[config.mk]
export PLATFORM = asap7
export DESIGN_NAME = calc2_req_sched
export DESIGN_NICKNAME = d
export VERILOG_FILES = /design/src/rtl/calc2_sched_pkg.sv /design/src/rtl/calc2_tag_pool.sv /design/src/rtl/calc2_req_sched.sv
export SDC_FILE = /design/constraint.sdc
export NUM_CORES = 1
export LEC_CHECK = 0
export BUFFER_PORTS_ARGS = -buffer_cell BUFx2_ASAP7_75t_R
export CORE_MARGIN = 1.5
export CORE_UTILIZATION = 30
export CORNER = TC
export DETAILED_ROUTE_END_ITERATION = 8
export HOLD_SLACK_MARGIN = 15.0
export MAX_ROUTING_LAYER = M5
export PLACE_DENSITY = 0.62
export SLEW_MARGIN = 10
export SYNTH_ARGS = -nofsm -noshare
export SYNTH_HDL_FRONTEND = slang
export SYNTH_SLANG_ARGS = --single-unit
[constraint.sdc]
# times in ps, capacitances in fF
create_clock -name c_clk -period 700 [get_ports c_clk]
set_input_delay 140 -clock c_clk [delete_from_list [all_inputs] [get_ports c_clk]]
set_output_delay 140 -clock c_clk [all_outputs]
set_load 2 [all_outputs]
[src/rtl/calc2_sched_pkg.sv]
// Shared types for the calc2 request scheduler: command/response codes, tag type, issue FSM states.
package calc2_sched_pkg;

  localparam int NUM_TAGS = 4;

  typedef logic [1:0] tag_t;

  typedef enum logic [3:0] {
    CMD_NOP = 4'd0,
    CMD_ADD = 4'd1,
    CMD_SUB = 4'd2,
    CMD_SHL = 4'd5,
    CMD_SHR = 4'd6
  } cmd_e;

  typedef enum logic [1:0] {
    RESP_NONE = 2'd0,
    RESP_OK   = 2'd1,
    RESP_OVF  = 2'd2,
    RESP_TMO  = 2'd3
  } resp_e;

  typedef enum logic [1:0] {
    ST_IDLE = 2'd0,
    ST_OP1  = 2'd1,
    ST_OP2  = 2'd2
  } state_e;

endpackage

[src/rtl/calc2_tag_pool.sv]
// Tag free-list: hands out the lowest free tag, frees on pop; a tag freed at an edge is
// only offered again from the next cycle because the allocator looks at registered state.
module calc2_tag_pool
  import calc2_sched_pkg::*;
(
  input  logic                c_clk,
  input  logic                reset,
  input  logic                alloc_i,
  output logic [1:0]          alloc_tag_o,
  input  logic                free_i,
  input  logic [1:0]          free_tag_i,
  output logic [NUM_TAGS-1:0] busy_o,
  output logic [2:0]          count_o
);

  logic [NUM_TAGS-1:0] busy_q, busy_d;
  logic [2:0]          count_q, count_d;

  always_comb begin
    alloc_tag_o = 2'd0;
    for (int i = NUM_TAGS - 1; i >= 0; i--) begin
      if (!busy_q[i]) alloc_tag_o = 2'(i);
    end
  end

  always_comb begin
    busy_d  = busy_q;
    count_d = count_q;
    if (free_i)  busy_d[free_tag_i]  = 1'b0;
    if (alloc_i) busy_d[alloc_tag_o] = 1'b1;
    if (alloc_i && !free_i)      count_d = count_q + 3'd1;
    else if (!alloc_i && free_i) count_d = count_q - 3'd1;
  end

  always_ff @(posedge c_clk or posedge reset) begin
    if (reset) begin
      busy_q  <= '0;
      count_q <= 3'd0;
    end else begin
      busy_q  <= busy_d;
      count_q <= count_d;
    end
  end

  assign busy_o  = busy_q;
  assign count_o = count_q;

endmodule

[src/rtl/calc2_req_sched.sv]
// Two-beat calc2 request issuer with 4 tags; results leave in acceptance order once the head tag is done.
// Optional per-tag response timeout under CALC2_SCHED_TIMEOUT_EN; in_ready drops in OP1 and when all tags are in use.
module calc2_req_sched
  import calc2_sched_pkg::*;
#(
  parameter int TIMEOUT_CYC = 64
) (
  input  logic        c_clk,
  input  logic        reset,
  input  logic        in_valid,
  output logic        in_ready,
  input  logic [3:0]  in_cmd,
  input  logic [31:0] in_op1,
  input  logic [31:0] in_op2,
  output logic [3:0]  req_cmd_out,
  output logic [31:0] req_data_out,
  output logic [1:0]  req_tag_out,
  input  logic [1:0]  resp_in,
  input  logic [31:0] data_in,
  input  logic [1:0]  tag_in,
  output logic        out_valid,
  input  logic        out_ready,
  output logic [1:0]  out_resp,
  output logic [31:0] out_data,
  output logic [2:0]  outstanding,
  output logic        protocol_err
);

  if (TIMEOUT_CYC < 2) begin : g_bad_timeout
    $error("TIMEOUT_CYC must be at least 2");
  end

  state_e              state_q, state_d;
  logic                rdy_en_q;
  logic [3:0]          cmd_q;
  logic [31:0]         op1_q, op2_q;
  tag_t                tag_q;
  tag_t                fifo_q [NUM_TAGS];
  tag_t                wr_ptr_q, rd_ptr_q;
  logic [NUM_TAGS-1:0] done_q, done_d;
  logic [1:0]          resp_st_q [NUM_TAGS];
  logic [31:0]         data_st_q [NUM_TAGS];
  logic                perr_q;

  logic                accept, pop, rsp_vld, rsp_hit;
  tag_t                alloc_tag, head_tag;
  logic [NUM_TAGS-1:0] busy, tmo_fire;
  logic [2:0]          tag_cnt;

  calc2_tag_pool u_pool (
    .c_clk       (c_clk),
    .reset       (reset),
    .alloc_i     (accept),
    .alloc_tag_o (alloc_tag),
    .free_i      (pop),
    .free_tag_i  (head_tag),
    .busy_o      (busy),
    .count_o     (tag_cnt)
  );

  assign accept       = in_valid && in_ready;
  assign pop          = out_valid && out_ready;
  assign head_tag     = fifo_q[rd_ptr_q];
  assign rsp_vld      = (resp_in != 2'd0);
  assign rsp_hit      = rsp_vld && busy[tag_in] && !done_q[tag_in];
  assign outstanding  = tag_cnt;
  assign out_valid    = (tag_cnt != 3'd0) && done_q[head_tag];
  assign out_resp     = out_valid ? resp_st_q[head_tag] : 2'd0;
  assign out_data     = out_valid ? data_st_q[head_tag] : 32'd0;
  assign protocol_err = perr_q;

  always_ff @(posedge c_clk or posedge reset) begin
    if (reset) state_q <= ST_IDLE;
    else       state_q <= state_d;
  end

  always_comb begin
    state_d = state_q;
    case (state_q)
      ST_IDLE: if (accept) state_d = ST_OP1;
      ST_OP1:  state_d = ST_OP2;
      ST_OP2:  state_d = accept ? ST_OP1 : ST_IDLE;
      default: state_d = ST_IDLE;
    endcase
  end

  // rdy_en_q holds in_ready low for the first cycle after reset release.
  always_comb begin
    in_ready     = rdy_en_q && (state_q != ST_OP1) && (tag_cnt < 3'(NUM_TAGS));
    req_cmd_out  = 4'd0;
    req_data_out = 32'd0;
    req_tag_out  = 2'd0;
    case (state_q)
      ST_OP1: begin
        req_cmd_out  = cmd_q;
        req_data_out = op1_q;
        req_tag_out  = tag_q;
      end
      ST_OP2: begin
        req_data_out = op2_q;
        req_tag_out  = tag_q;
      end
      default: ;
    endcase
  end

  // Pop and response never target the same tag: the head is already done, a hit requires not-done.
  always_comb begin
    done_d = done_q;
    if (pop)     done_d[head_tag] = 1'b0;
    if (rsp_hit) done_d[tag_in]   = 1'b1;
    done_d = done_d | tmo_fire;
  end

  always_ff @(posedge c_clk or posedge reset) begin
    if (reset) begin
      rdy_en_q <= 1'b0;
      cmd_q    <= 4'd0;
      op1_q    <= 32'd0;
      op2_q    <= 32'd0;
      tag_q    <= 2'd0;
      wr_ptr_q <= 2'd0;
      rd_ptr_q <= 2'd0;
      done_q   <= '0;
      perr_q   <= 1'b0;
      for (int i = 0; i < NUM_TAGS; i++) begin
        fifo_q[i]    <= 2'd0;
        resp_st_q[i] <= 2'd0;
        data_st_q[i] <= 32'd0;
      end
    end else begin
      rdy_en_q <= 1'b1;
      done_q   <= done_d;
      if (accept) begin
        cmd_q            <= in_cmd;
        op1_q            <= in_op1;
        op2_q            <= in_op2;
        tag_q            <= alloc_tag;
        fifo_q[wr_ptr_q] <= alloc_tag;
        wr_ptr_q         <= wr_ptr_q + 2'd1;
      end
      if (pop) rd_ptr_q <= rd_ptr_q + 2'd1;
      if (rsp_vld && !rsp_hit) perr_q <= 1'b1;
      if (rsp_hit) begin
        resp_st_q[tag_in] <= resp_in;
        data_st_q[tag_in] <= data_in;
      end
      for (int i = 0; i < NUM_TAGS; i++) begin
        if (tmo_fire[i]) begin
          resp_st_q[i] <= RESP_TMO;
          data_st_q[i] <= 32'd0;
        end
      end
    end
  end

`ifdef CALC2_SCHED_TIMEOUT_EN
  localparam int CW = $clog2(TIMEOUT_CYC + 1);

  logic [CW-1:0]       tmo_cnt_q [NUM_TAGS];
  logic [NUM_TAGS-1:0] tmo_run_q, rsp_mask;

  // A real response in the same cycle as the timeout wins.
  always_comb begin
    rsp_mask = '0;
    tmo_fire = '0;
    if (rsp_hit) rsp_mask[tag_in] = 1'b1;
    for (int i = 0; i < NUM_TAGS; i++) begin
      tmo_fire[i] = tmo_run_q[i] && !rsp_mask[i] && (tmo_cnt_q[i] == CW'(TIMEOUT_CYC - 1));
    end
  end

  always_ff @(posedge c_clk or posedge reset) begin
    if (reset) begin
      tmo_run_q <= '0;
      for (int i = 0; i < NUM_TAGS; i++) tmo_cnt_q[i] <= '0;
    end else begin
      for (int i = 0; i < NUM_TAGS; i++) begin
        if (state_q == ST_OP2 && tag_q == 2'(i) && !done_q[i] && !rsp_mask[i]) begin
          tmo_run_q[i] <= 1'b1;
          tmo_cnt_q[i] <= CW'(1);
        end else if (tmo_run_q[i] && (tmo_fire[i] || rsp_mask[i])) begin
          tmo_run_q[i] <= 1'b0;
        end else if (tmo_run_q[i]) begin
          tmo_cnt_q[i] <= tmo_cnt_q[i] + CW'(1);
        end
      end
    end
  end
`else
  assign tmo_fire = '0;
`endif

endmodule
======== Word level (Yosys, flattened, before mapping) ========
Index checks and enable logic that the tools add are counted.
cells by class
  reductions and logical operators ........ 24
  order comparisons ....................... 13
  muxes and demuxes ....................... 48
  multipliers ............................. 0
  divide/modulo/power cells ............... 0
  bitwise gates (word level) .............. 9
  add/sub/neg operators ................... 4
  shift operators ......................... 0
  eq/ne operators ......................... 4
operator list
  cell                                                                          count
  128-bit bitwise mux                                                           1
  32-bit two-way mux                                                            4
  32-bit binary-select mux with 2-bit select                                    1
  32-bit demux with 2-bit select                                                1
  32-bit case mux with 2 select lines                                           1
  2-bit two-way mux                                                             13
  4-bit two-way mux                                                             5
  8-bit bitwise mux                                                             2
  1-bit logical AND                                                             15
  3-bit >= comparator, second input constant                                    4
  2-bit NOT with 3-bit output                                                   4
  2-bit by 3-bit less-than comparator with 1-bit output, second input constant  3
  4-bit AND                                                                     2
  2-bit binary-select mux with 2-bit select                                     2
  2-bit demux with 2-bit select                                                 2
  4-bit OR                                                                      2
  1-bit two-way mux                                                             7
  1-bit binary-select mux with 2-bit select                                     3
  1-bit demux with 2-bit select                                                 3
  2-bit by 1-bit >= comparator with 1-bit output, second input constant         3
  3-bit by 1-bit less-than comparator with 1-bit output, second input constant  2
  3-bit two-way mux                                                             2
  2-bit case mux with 3 select lines                                            1
  2-bit by 1-bit adder with 2-bit output, second input constant                 2
  13 further kinds                                                              17
word-level totals
  word-level logic and storage cells ...... 126
  RAM bits ................................ 0
  memories kept ........................... 0
  latch bits .............................. 0
  flip-flop bits (word level) ............. 233
  bits in read-only memories .............. 0
  output and inout port bits .............. 78
  bits of input ports ..................... 108

======== Logic depth before layout (Yosys ltp) ========
Gate-level depths: netlist (run 1).
  word-level depth ........................ 13
  mapped depth ............................ 10
  gate-level depth less buffers ........... 10

======== Cells and area by module ========
Synthesis (run 1) repeated with hierarchy kept, for this count alone.
unflattened totals
  cell total of the unflattened synthesis .. 1147
  area, all modules ....................... 174.727 sq um
by module, submodules not included
  module           times used  area each (sq um)  seq. area each (sq um)  cells an instance
  calc2_req_sched  1           168.647            85.672                  1102
  calc2_tag_pool   1           6.080              2.654                   45

======== Worst setup path before layout (run 1) ========
OpenSTA, ideal clock, no wires.
  path kind ............................... flip-flop to output port
  from .................................... register rd_ptr_q[1]
  to ...................................... output out_data[22]
  path slack .............................. 232.6 ps
  cell stages (with the launch flop) ...... 9
  data required time ...................... 560.0 ps
  data arrival time ....................... 327.4 ps
  path buffers ............................ 2
  cell sequence ........................... DFFASRHQNx1 > INVx3 > AOI211x1 > OA21x2 > OR3x1 > AO32x1 > BUFx6f > BUFx12f > AOI21x1
on the way
  cells in the longest elaborated chain, start to end .. 9
  elaborated cells on any way between the ends .. 12
  those cells by class .................... mux: 9; bitwise: 2; reduce/logical: 1
ends and longest elaborated chain
  what                                                     RTL line                RTL
  from (decl)                                              calc2_req_sched.sv:39   tag_t wr_ptr_q, rd_ptr_q;
  from (signal assigned)                                   calc2_req_sched.sv:142  if (pop) rd_ptr_q <= rd_ptr_q + 2'd1;
  2-bit NOT with 3-bit output (not written as such) *      calc2_req_sched.sv:63   assign head_tag = fifo_q[rd_ptr_q];
  2-bit binary-select mux with 2-bit select *              calc2_req_sched.sv:63
  2-bit two-way mux (not written as such) * (2 in series)  calc2_req_sched.sv:63
  2-bit NOT with 3-bit output (not written as such)        calc2_req_sched.sv:69   assign out_data = out_valid ? data_st_q[head_tag] : 32'd0;
  32-bit binary-select mux with 2-bit select               calc2_req_sched.sv:69
  32-bit two-way mux (not written as such) (2 in series)   calc2_req_sched.sv:69
  32-bit two-way mux *                                     calc2_req_sched.sv:69
  to (decl)                                                calc2_req_sched.sv:24   output logic [31:0] out_data,
Every way passes the cells marked *; elsewhere a longest branch is shown, timed or not. The select of a mux whose other input is x is not followed.

======== Worst setup path in the final report (run 1) ========
  from .................................... register rd_ptr_q[1]
  to ...................................... output out_data[8]
Same word-level chain as after synthesis.

==> results of run 1 <==
## area by class of cell
class                   instances  share of cell area
clock buffers                  24              0.0299
clock inverters                 3             0.00241
inverters                      29             0.00680
multi-input cells             803               0.380
flip-flops and latches        233               0.429
well taps                     178              0.0252
tie cells                     234              0.0497
repair buffers                208              0.0769
## flip-flops by register name, summed over array words and instances, names as in the netlist, 3 cells and up
signal          flops
data_st_q         128
op1_q              32
cmd_q               4
done_q              4
u_pool.busy_o       4
fifo_q              8
resp_st_q           8
u_pool.count_o      3
op2_q              32
## power groups by stage
stage | clock network (mW) | logic (mW) | registers (mW)
after detailed placement | 0 | 1.33 | 0.862
after global routing | 0.349 | 1.40 | 0.866
final | 0.330 | 1.33 | 0.854
after CTS | 0.337 | 1.34 | 0.854
after global placement | 0 | 1.33 | 0.861
after floorplan | 0 | 1.13 | 0.843
## worst reg2reg max path: stages (launching register included)
cell and delay [ps]:
DFFASRHQNx1 59, INVx1 15, NAND2x1 16, BUFx3 88
AND4x1 109, AND3x1 43, INVx1 14, FAx1 46
INVx1 18, AO221x1 23, AND4x1 29
## logic make-up (layout without fill, tap and decap cells)
kind of cell	after synthesis	count (layout)	share of synthesized area
other	1	234	0.000249
AOI/OAI and AO/OA	386	386	0.235
adders and majority gates	1	1	0.00116
and+or+nand+nor	414	414	0.208
DFF	233	233	0.503
xor gates and xnor gates	2	2	0.00183
buffers and inverters	122	264	0.0512
## final timing paths
path / slack (ps) / end / depth (start not counted)
min: 55 / protocol_err$_DFFE_PP0P_ / 1
max: 49 / out_data[8] / 8
min in group asynchronous: 70 / data_st_q[27]$_DFFE_PP0P_ / 2
min reg2reg: 55 / protocol_err$_DFFE_PP0P_ / 1
max reg2reg: 223 / u_pool.count_o[1]$_DFFE_PP0P_ / 10
max in group asynchronous: 471 / data_st_q[0]$_DFFE_PP0P_ / 3
## through the flow
stage | area [um2] | setup WS, ps | hold slack [ps] | util
finish | 206 | 48.8 | 55.4 | 0.355
global route | 206 | 28.5 | 57.5 | 0.355
CTS | 206 | 42.8 | 55.9 | 0.355
detailed placement | 199 | 137 | 56.2 | 0.344
global placement | 199 | 145 | 55.7 | 0.344
floorplan | 186 | 233 | 53.6 | -
## layer usage
layer  up-vias  wire length (um)
M1        4453                 -
M2        7006              1670
M3         781              1850
M4          97               528
M5           0               138
M6           0                 0
M7           -                 0
## placed cells by master (no fill, tap or decap), drive strengths merged
master	count
AND2	44
AND3	44
AND4	4
AO21	84
AO211	4
AO22	1
AO221	4
AO32	3
AOI21	38
AOI211	2
AOI22	2
BUF	232
CKINVDC	1
DFFASRHQN	233
FA	1
INV	31
NAND2	213
NAND3	1
NOR2	17
NOR3	1
OA21	207
OA211	6
OAI21	3
OAI22	32
OR2	2
OR3	81
OR4	7
TIEHI	234
XNOR2	2
==> flow_metrics.env, run 1 <==
export IMPL_p_per_area_nw_per_um2=12200
export IMPL_die_height_um=27.2
export IMPL_setup_viol=0
export IMPL_critical_path_startpoint="rd_ptr_q[1]$_DFFE_PP0P_"
export IMPL_start_util=0.303
export IMPL_ctsResizeCount=0
export IMPL_slew_violations=0
export IMPL_busiest_layer="M2"
export IMPL_gp_congestion=0.601
export IMPL_rsz0062_at_grt="false"
export IMPL_switching_share=0.386
export IMPL_critPathBufInv=2
export IMPL_syn_area_um2=176
export IMPL_drive_gt1_frac=0.329
export IMPL_hold_class="reg2reg"
export IMPL_antennaDiodeCount=0
export IMPL_fillers=2679
export IMPL_holdBufCountCts=0
export IMPL_drtIter0Drc=197
export IMPL_min_delay_start="protocol_err$_DFFE_PP0P_"
export IMPL_r2r_start="state_q[0]$_DFFE_PP0P_"
export IMPL_fin_cells=1712
export IMPL_combPwrFrac=0.529
export IMPL_synth_most_common_cell="DFFASRHQNx1"
export IMPL_clock_latency_ps=85
export IMPL_netlist_area_leader_share=0.503
export IMPL_m3_usage=0.121
export IMPL_p_int_mw=1.55
export IMPL_fin_tns_setup_ps=0
export IMPL_period_needed_ps=651
export IMPL_globalRouteTotalUtil=0.0868
export IMPL_clk_path_buf_depth=3
export IMPL_post_dp_hpwl_um=2740
export IMPL_switching_power_mw=0.969
export IMPL_synth_seq_cells=233
export IMPL_root_buffer="BUFx8"
export IMPL_skew_ps=7.14
export IMPL_die_x_um=27.2
export IMPL_dr_pass1_iters=4
export IMPL_finalHoldViolations=0
export IMPL_synthArstFlopShare=1.00
export IMPL_max_vdd_ir_drop_v=0.00560
export IMPL_post_cts_setup_buffer_count=0
export IMPL_crit_required_ps=560
export IMPL_synth_main_ff_cell="DFFASRHQNx1"
export IMPL_start_kind="register"
export IMPL_synthTopCellsByCount="DFFASRHQNx1, NAND2x1, OA21x2, AO21x1, OR3x1"
export IMPL_p_clk_frac=0.131
export IMPL_wirelength_um=4190
export IMPL_cts_tree="built"
export IMPL_slowest_stage="DFFASRHQNx1"
export IMPL_use_m2=0.163
export IMPL_cp_data_arrival_time_ps=511
export IMPL_layout_nets=1634
export IMPL_io_pins=186
export IMPL_yosys_warnings=1
export IMPL_grt_pass1_wl_um=6410
export IMPL_max_freq_mhz=1540
export IMPL_critical_path_class="reg2out"
export IMPL_wl_per_cell_um=2.45
export IMPL_critPathMaxFanout=19
export IMPL_io_buffers=185
export IMPL_core_um2=580
export IMPL_use_m4=0.0301
export IMPL_dieArea_um2=740
export IMPL_via_per_inst=7.21
export IMPL_placementRows=89
export IMPL_htree_levels=1
export IMPL_crit_family="compound AO/OA/AOI/OAI gates"
export IMPL_clkSlewWorstSetupHoldPaths_ps=15
export IMPL_numCtsBuffers=16
export IMPL_vias=12300
export IMPL_cts_num_sinks=233
export IMPL_status="finished, final reports clean"
export IMPL_yosysTopAreaCell="DFFASRHQNx1"
export IMPL_antenna_left=0
export IMPL_tightest_slew_ps=295
export IMPL_multi_input_area_um2=78.3
export IMPL_synth_distinct_cells=33
export IMPL_grt_ovfl_total=0
export IMPL_relSlewSlack=0.0784
export IMPL_maxCapViolCount=0
export IMPL_cp_end_kind="output port"
export IMPL_remaining_drc_errors=0
export IMPL_syn_to_final_growth_pct=17.2
export IMPL_seqPwrFrac=0.339
export IMPL_ys_seq_area_frac=0.503
export IMPL_syn_inst=1159
export IMPL_grt_pass1_vias=11200
export IMPL_crit_path_cell_trace="AND2x2, AO211x2, AND3x1, OR3x1, AO32x2, BUFx6f, AOI21x1, BUFx2"
export IMPL_max_stage_delay_ps=85
export IMPL_power_leakage_nw=139
export IMPL_power_mw=2.51
export IMPL_dpl_cell_count=1685
export IMPL_syn_mean_instance_area_um2=0.152
export IMPL_regArea_um2=88.3
export IMPL_post_route_period_util=0.930
export IMPL_grt_max_degree=131
export IMPL_synth_area_top_cells="DFFASRHQNx1, OA21x2, NAND2x1"
Note: power is estimated with default switching activity, not from simulation.
==> inputs of run 2 (changes only) <==
- CTS_BUF_LIST: not set -> BUFx2_ASAP7_75t_R
==> flow_metrics.env, run 2 (same netlist as run 1, synthesis figures left out) <==
export IMPL_status="finished, final reports clean"
export IMPL_fin_tns_setup_ps=0
export IMPL_max_vdd_ir_drop_v=0.00544
export IMPL_multi_input_area_um2=78.3
export IMPL_gp_congestion=0.601
export IMPL_cp_data_arrival_time_ps=529
export IMPL_post_dp_hpwl_um=2740
export IMPL_largest_registers="data_st_q: 128 flops, op1_q: 32 flops, op2_q: 32 flops"
export IMPL_dieArea_um2=740
export IMPL_wl_m3_um=1840
export IMPL_regMostFlops="data_st_q"
export IMPL_antennaDiodeCount=0
export IMPL_dr_wl_m4_um=567
export IMPL_p_per_area_nw_per_um2=11800
export IMPL_wirelength_um=4220
export IMPL_whs_ps=42.4
export IMPL_critical_path_class="reg2out"
export IMPL_cts_num_sinks=233
export IMPL_grt_ovfl_total=0
export IMPL_die_height_um=27.2
export IMPL_drive_gt1_frac=0.351
export IMPL_root_buffer="BUFx2"
export IMPL_ctsResizeCount=0
export IMPL_tightest_slew_ps=283
export IMPL_mostFrequentLayoutCell="BUFx2"
export IMPL_layout_nets=1664
export IMPL_critPathMaxFanout=23
export IMPL_fillers=2718
export IMPL_slew_violations=0
export IMPL_dr_pass1_iters=4
export IMPL_regArea_um2=88.3
export IMPL_crit_path_cell_trace="AND2x2, AO211x2, AND3x1, OR3x1, AO32x2, BUFx6f, AOI21x1, BUFx2"
export IMPL_remaining_drc_errors=0
export IMPL_period_needed_ps=669
export IMPL_grt_pass1_wl_um=6500
export IMPL_dpl_cell_area_um2=199
export IMPL_placementRows=89
export IMPL_worst_slack_ps=30.8
export IMPL_start_kind="register"
export IMPL_crit_required_ps=560
export IMPL_critPathBufInv=2
export IMPL_grt_max_degree=131
export IMPL_grt_pass1_vias=11500
export IMPL_setup_viol=0
export IMPL_top_layer_used="M5"
export IMPL_post_route_period_util=0.956
export IMPL_post_cts_setup_buffer_count=0
export IMPL_slowest_stage="DFFASRHQNx1"
export IMPL_htree_levels=2
export IMPL_start_util=0.303
export IMPL_hold_class="in2async"
export IMPL_numCtsBuffers=45
export IMPL_max_freq_mhz=1490
export IMPL_crit_family="compound AO/OA/AOI/OAI gates"
export IMPL_vias=12500
export IMPL_power_leakage_nw=135
export IMPL_holdBufCountCts=0
export IMPL_wl_per_cell_um=2.39
export IMPL_cts_tree="built"
export IMPL_drtIter0Drc=273
export IMPL_io_buffers=185
export IMPL_clkSlewWorstSetupHoldPaths_ps=25
export IMPL_m2Wirelength_um=1660
export IMPL_finalHoldViolations=0
export IMPL_dpl_worst_slack_ps=137
export IMPL_relSlewSlack=0.114
export IMPL_core_um2=580
export IMPL_clk_path_buf_depth=3
export IMPL_maxCapViolCount=0
export IMPL_max_stage_delay_ps=87
export IMPL_rsz0062_at_grt="false"
export IMPL_via_per_inst=7.11
export IMPL_skew_ps=17.1
export IMPL_die_x_um=27.2
export IMPL_largest_register_ffs=128
export IMPL_cp_end_kind="output port"
export IMPL_antenna_left=0
export IMPL_clock_latency_ps=110
export IMPL_fin_area_um2=206
export IMPL_globalRouteTotalUtil=0.0885
export IMPL_final_cell_mix="BUFx2, TIEHIx1, DFFASRHQNx1, NAND2x1, OA21x2"
export IMPL_syn_to_final_growth_pct=17.1
export IMPL_io_pins=186
==> run 2: cell count changes in the layout (fill, tap and decap cells not counted), sizes merged <==
cell / previous run / this run
BUF: 232 / 276
INV: 31 / 39
==> run 2: path summary, 6_finish.rpt <==
| check | start | to | slack, ps | cells after the start |
|---|---|---|---|---|
| worst min-delay path | reset | data_st_q[25]$_DFFE_PP0P_ | 42 | 2 |
| worst min register to register | protocol_err$_DFFE_PP0P_ | protocol_err$_DFFE_PP0P_ | 55 | 1 |
| worst max register to register | state_q[0]$_DFFE_PP0P_ | u_pool.count_o[1]$_DFFE_PP0P_ | 218 | 10 |
| max in group asynchronous | reset | cmd_q[1]$_DFFE_PP0P_ | 505 | 3 |
| worst max-delay path | rd_ptr_q[1]$_DFFE_PP0P_ | out_data[8] | 31 | 8 |
| min in group c_clk | in_op1[16] | op1_q[16]$_DFFE_PP0P_ | 53 | 2 |
==> run 2: area by class of cell <==
| type | instances | share of cell area |
|---|---|---|
| tie cells | 234 | 0.0498 |
| clock buffers | 67 | 0.0238 |
| inverters | 29 | 0.00681 |
| clock inverters | 11 | 0.00482 |
| well taps | 178 | 0.0252 |
| flip-flops and latches | 233 | 0.430 |
| repair buffers | 209 | 0.0792 |
| multi-input cells | 803 | 0.381 |
==> run 2: per-layer routing <==
layer / vias up / global-route usage
M6: 0 / -
M4: 128 / 0.0338
M2: 7032 / 0.163
M1: 4535 / -
M7: - / -
M3: 848 / 0.121
M5: 0 / 0.0188
==> run 2: report_power, final <==
part	switching [mW]	leakage (nW)	total, mW	internal (mW)
clock	0.154	5.38	0.253	0.0995
combinational	0.664	85.7	1.33	0.667
sequential	0.161	44.0	0.850	0.689
total	0.978	135	2.43	1.46
==> run 2: metrics by stage <==
stage	power, mW	utilization	cells
final	2.43	0.355	1764
after global routing	2.54	0.355	1764
after CTS	2.45	0.354	1763
after detailed placement	2.20	0.344	1685
after global placement	2.19	0.344	1685
after floorplan	1.97	-	1392
==> inputs of run 3 (changes only) <==
- CORE_ASPECT_RATIO: not set -> 1.1
- CORE_UTILIZATION: 30 -> 54
- PLACE_DENSITY: 0.62 -> 0.91
==> flow_metrics.env, run 3 (same netlist as run 1, synthesis figures left out) <==
export IMPL_crit_path_cell_trace="AND2x2, AO211x2, BUFx3, NAND2x1, BUFx3, AND2x2, OR3x1, AOI21x1, BUFx2"
export IMPL_start_kind="register"
export IMPL_final_cell_mix="BUFx2, TIEHIx1, DFFASRHQNx1, NAND2x1, OA21x2"
export IMPL_grt_pass1_vias=11400
export IMPL_wl_per_cell_um=2.20
export IMPL_max_vdd_ir_drop_v=0.00420
export IMPL_wirelength_um=3760
export IMPL_fin_area_um2=203
export IMPL_fillers=1611
export IMPL_grt_pass1_wl_um=5920
export IMPL_die_x_um=20.2
export IMPL_setup_viol=0
export IMPL_io_pins=186
export IMPL_dieArea_um2=443
export IMPL_core_um2=320
export IMPL_mostFrequentLayoutCell="BUFx2"
export IMPL_syn_to_final_growth_pct=15.5
export IMPL_cp_data_arrival_time_ps=527
export IMPL_io_buffers=185
export IMPL_holdBufCountCts=0
export IMPL_placementRows=69
export IMPL_via_per_inst=7.29
export IMPL_critPathBufInv=3
export IMPL_rsz0062_at_grt="false"
export IMPL_power_leakage_nw=134
export IMPL_hold_class="in2async"
export IMPL_start_util=0.549
export IMPL_grt_max_degree=137
export IMPL_crit_required_ps=560
export IMPL_clock_latency_ps=98
export IMPL_drive_gt1_frac=0.344
export IMPL_layout_nets=1659
export IMPL_p_per_area_nw_per_um2=11800
export IMPL_dpl_cell_area_um2=198
export IMPL_critPathMaxFanout=57
export IMPL_crit_family="buffers and inverters"
export IMPL_cp_end_kind="output port"
export IMPL_slowest_stage="DFFASRHQNx1"
export IMPL_cts_tree="built"
export IMPL_post_route_period_util=0.953
export IMPL_gp_congestion=0.619
export IMPL_finalHoldViolations=0
export IMPL_vias=12400
export IMPL_clkSlewWorstSetupHoldPaths_ps=25
export IMPL_max_freq_mhz=1500
export IMPL_slew_violations=0
export IMPL_post_cts_setup_buffer_count=0
export IMPL_fin_tns_setup_ps=0
export IMPL_dr_pass1_iters=4
export IMPL_period_needed_ps=667
export IMPL_antenna_left=0
export IMPL_clk_path_buf_depth=3
export IMPL_critical_path_class="reg2out"
export IMPL_status="finished, final reports clean"
export IMPL_relSlewSlack=0.0778
export IMPL_post_dp_hpwl_um=2540
export IMPL_regMostFlops="data_st_q"
export IMPL_largest_register_ffs=128
export IMPL_antennaDiodeCount=0
export IMPL_root_buffer="BUFx2"
export IMPL_largest_registers="data_st_q: 128 flops, op1_q: 32 flops, op2_q: 32 flops"
export IMPL_drtIter0Drc=372
export IMPL_cts_num_sinks=233
export IMPL_maxCapViolCount=0
export IMPL_die_height_um=21.9
export IMPL_max_stage_delay_ps=86
export IMPL_skew_ps=11.3
export IMPL_tightest_slew_ps=295
export IMPL_globalRouteTotalUtil=0.131
export IMPL_remaining_drc_errors=0
export IMPL_htree_levels=2
export IMPL_numCtsBuffers=40
export IMPL_grt_ovfl_total=0
## run 3: changes by cell type in the layout (fill, tap and decap cells not counted)
cell,previous run,this run
BUFx2,252,240
INVx5,1,0
BUFx10,2,0
INVx4,1,0
BUFx6f,2,5
INVx3,2,1
INVx2,9,8
BUFx4,0,1
BUFx3,19,17
CKINVDCx5p33,1,0
## run 3: power breakdown
part / leakage (nW) / total (mW) / internal (mW) / switching [mW]
logic: 86.2 / 1.32 / 0.668 / 0.647
registers: 44.0 / 0.853 / 0.689 / 0.164
clock network: 4.06 / 0.217 / 0.0793 / 0.138
## run 3: final timing paths
kind | startpoint | endpoint | slack [ps] | cells after the start
worst max-delay path | rd_ptr_q[1]$_DFFE_PP0P_ | out_data[2] | 33 | 9
worst min-delay path | reset | data_st_q[61]$_DFFE_PP0P_ | 53 | 2
worst max register to register | state_q[0]$_DFFE_PP0P_ | op2_q[3]$_DFFE_PP0P_ | 226 | 9
worst min register to register | protocol_err$_DFFE_PP0P_ | protocol_err$_DFFE_PP0P_ | 55 | 1
max in group asynchronous | reset | data_st_q[36]$_DFFE_PP0P_ | 464 | 3
min in group c_clk | protocol_err$_DFFE_PP0P_ | protocol_err$_DFFE_PP0P_ | 55 | 1
## run 3: layer usage
metal  vias to the layer above  track usage  wire length (um)
M3                         972        0.187              1740
M1                        4513            -                 -
M7                           -            -                 0
M4                         130       0.0494               623
M6                           0            -                 0
M5                           0       0.0286               144
M2                        6827        0.233              1260
## run 3: per-stage QoR
stage / utilization / hold slack (ps) / cells / setup slack (ps) / power, mW
2_1_floorplan: - / 53.6 / 1392 / 233 / 1.97
3_5_place_dp: 0.619 / 55.7 / 1645 / 138 / 2.18
4_1_cts: 0.633 / 54.8 / 1706 / 33.0 / 2.39
5_1_grt: 0.634 / 50.0 / 1707 / 4.54 / 2.47
6_report: 0.634 / 53.3 / 1707 / 33.0 / 2.39
3_3_place_gp: 0.619 / 55.6 / 1645 / 143 / 2.16
## run 3: final cells by class
class                           instances  area [um2]  area share
Sequential cell                       233        88.3       0.435
Multi-Input combinational cell        803        78.3       0.386
Clock inverter                          6       0.350     0.00172
Timing Repair Buffer                  209        16.2      0.0800
Inverter                               29        1.40     0.00690
Clock buffer                           55        4.01      0.0198
Tap cell                              138        4.02      0.0198
Tie cell                              234        10.2      0.0504
## run 3: what timing repair did
action / 4_1_cts / 5_1_grt
endpoints found under the setup margin: 0 / 1
endpoints found under the hold margin: 0 / 0
resized for setup: 0 / 1
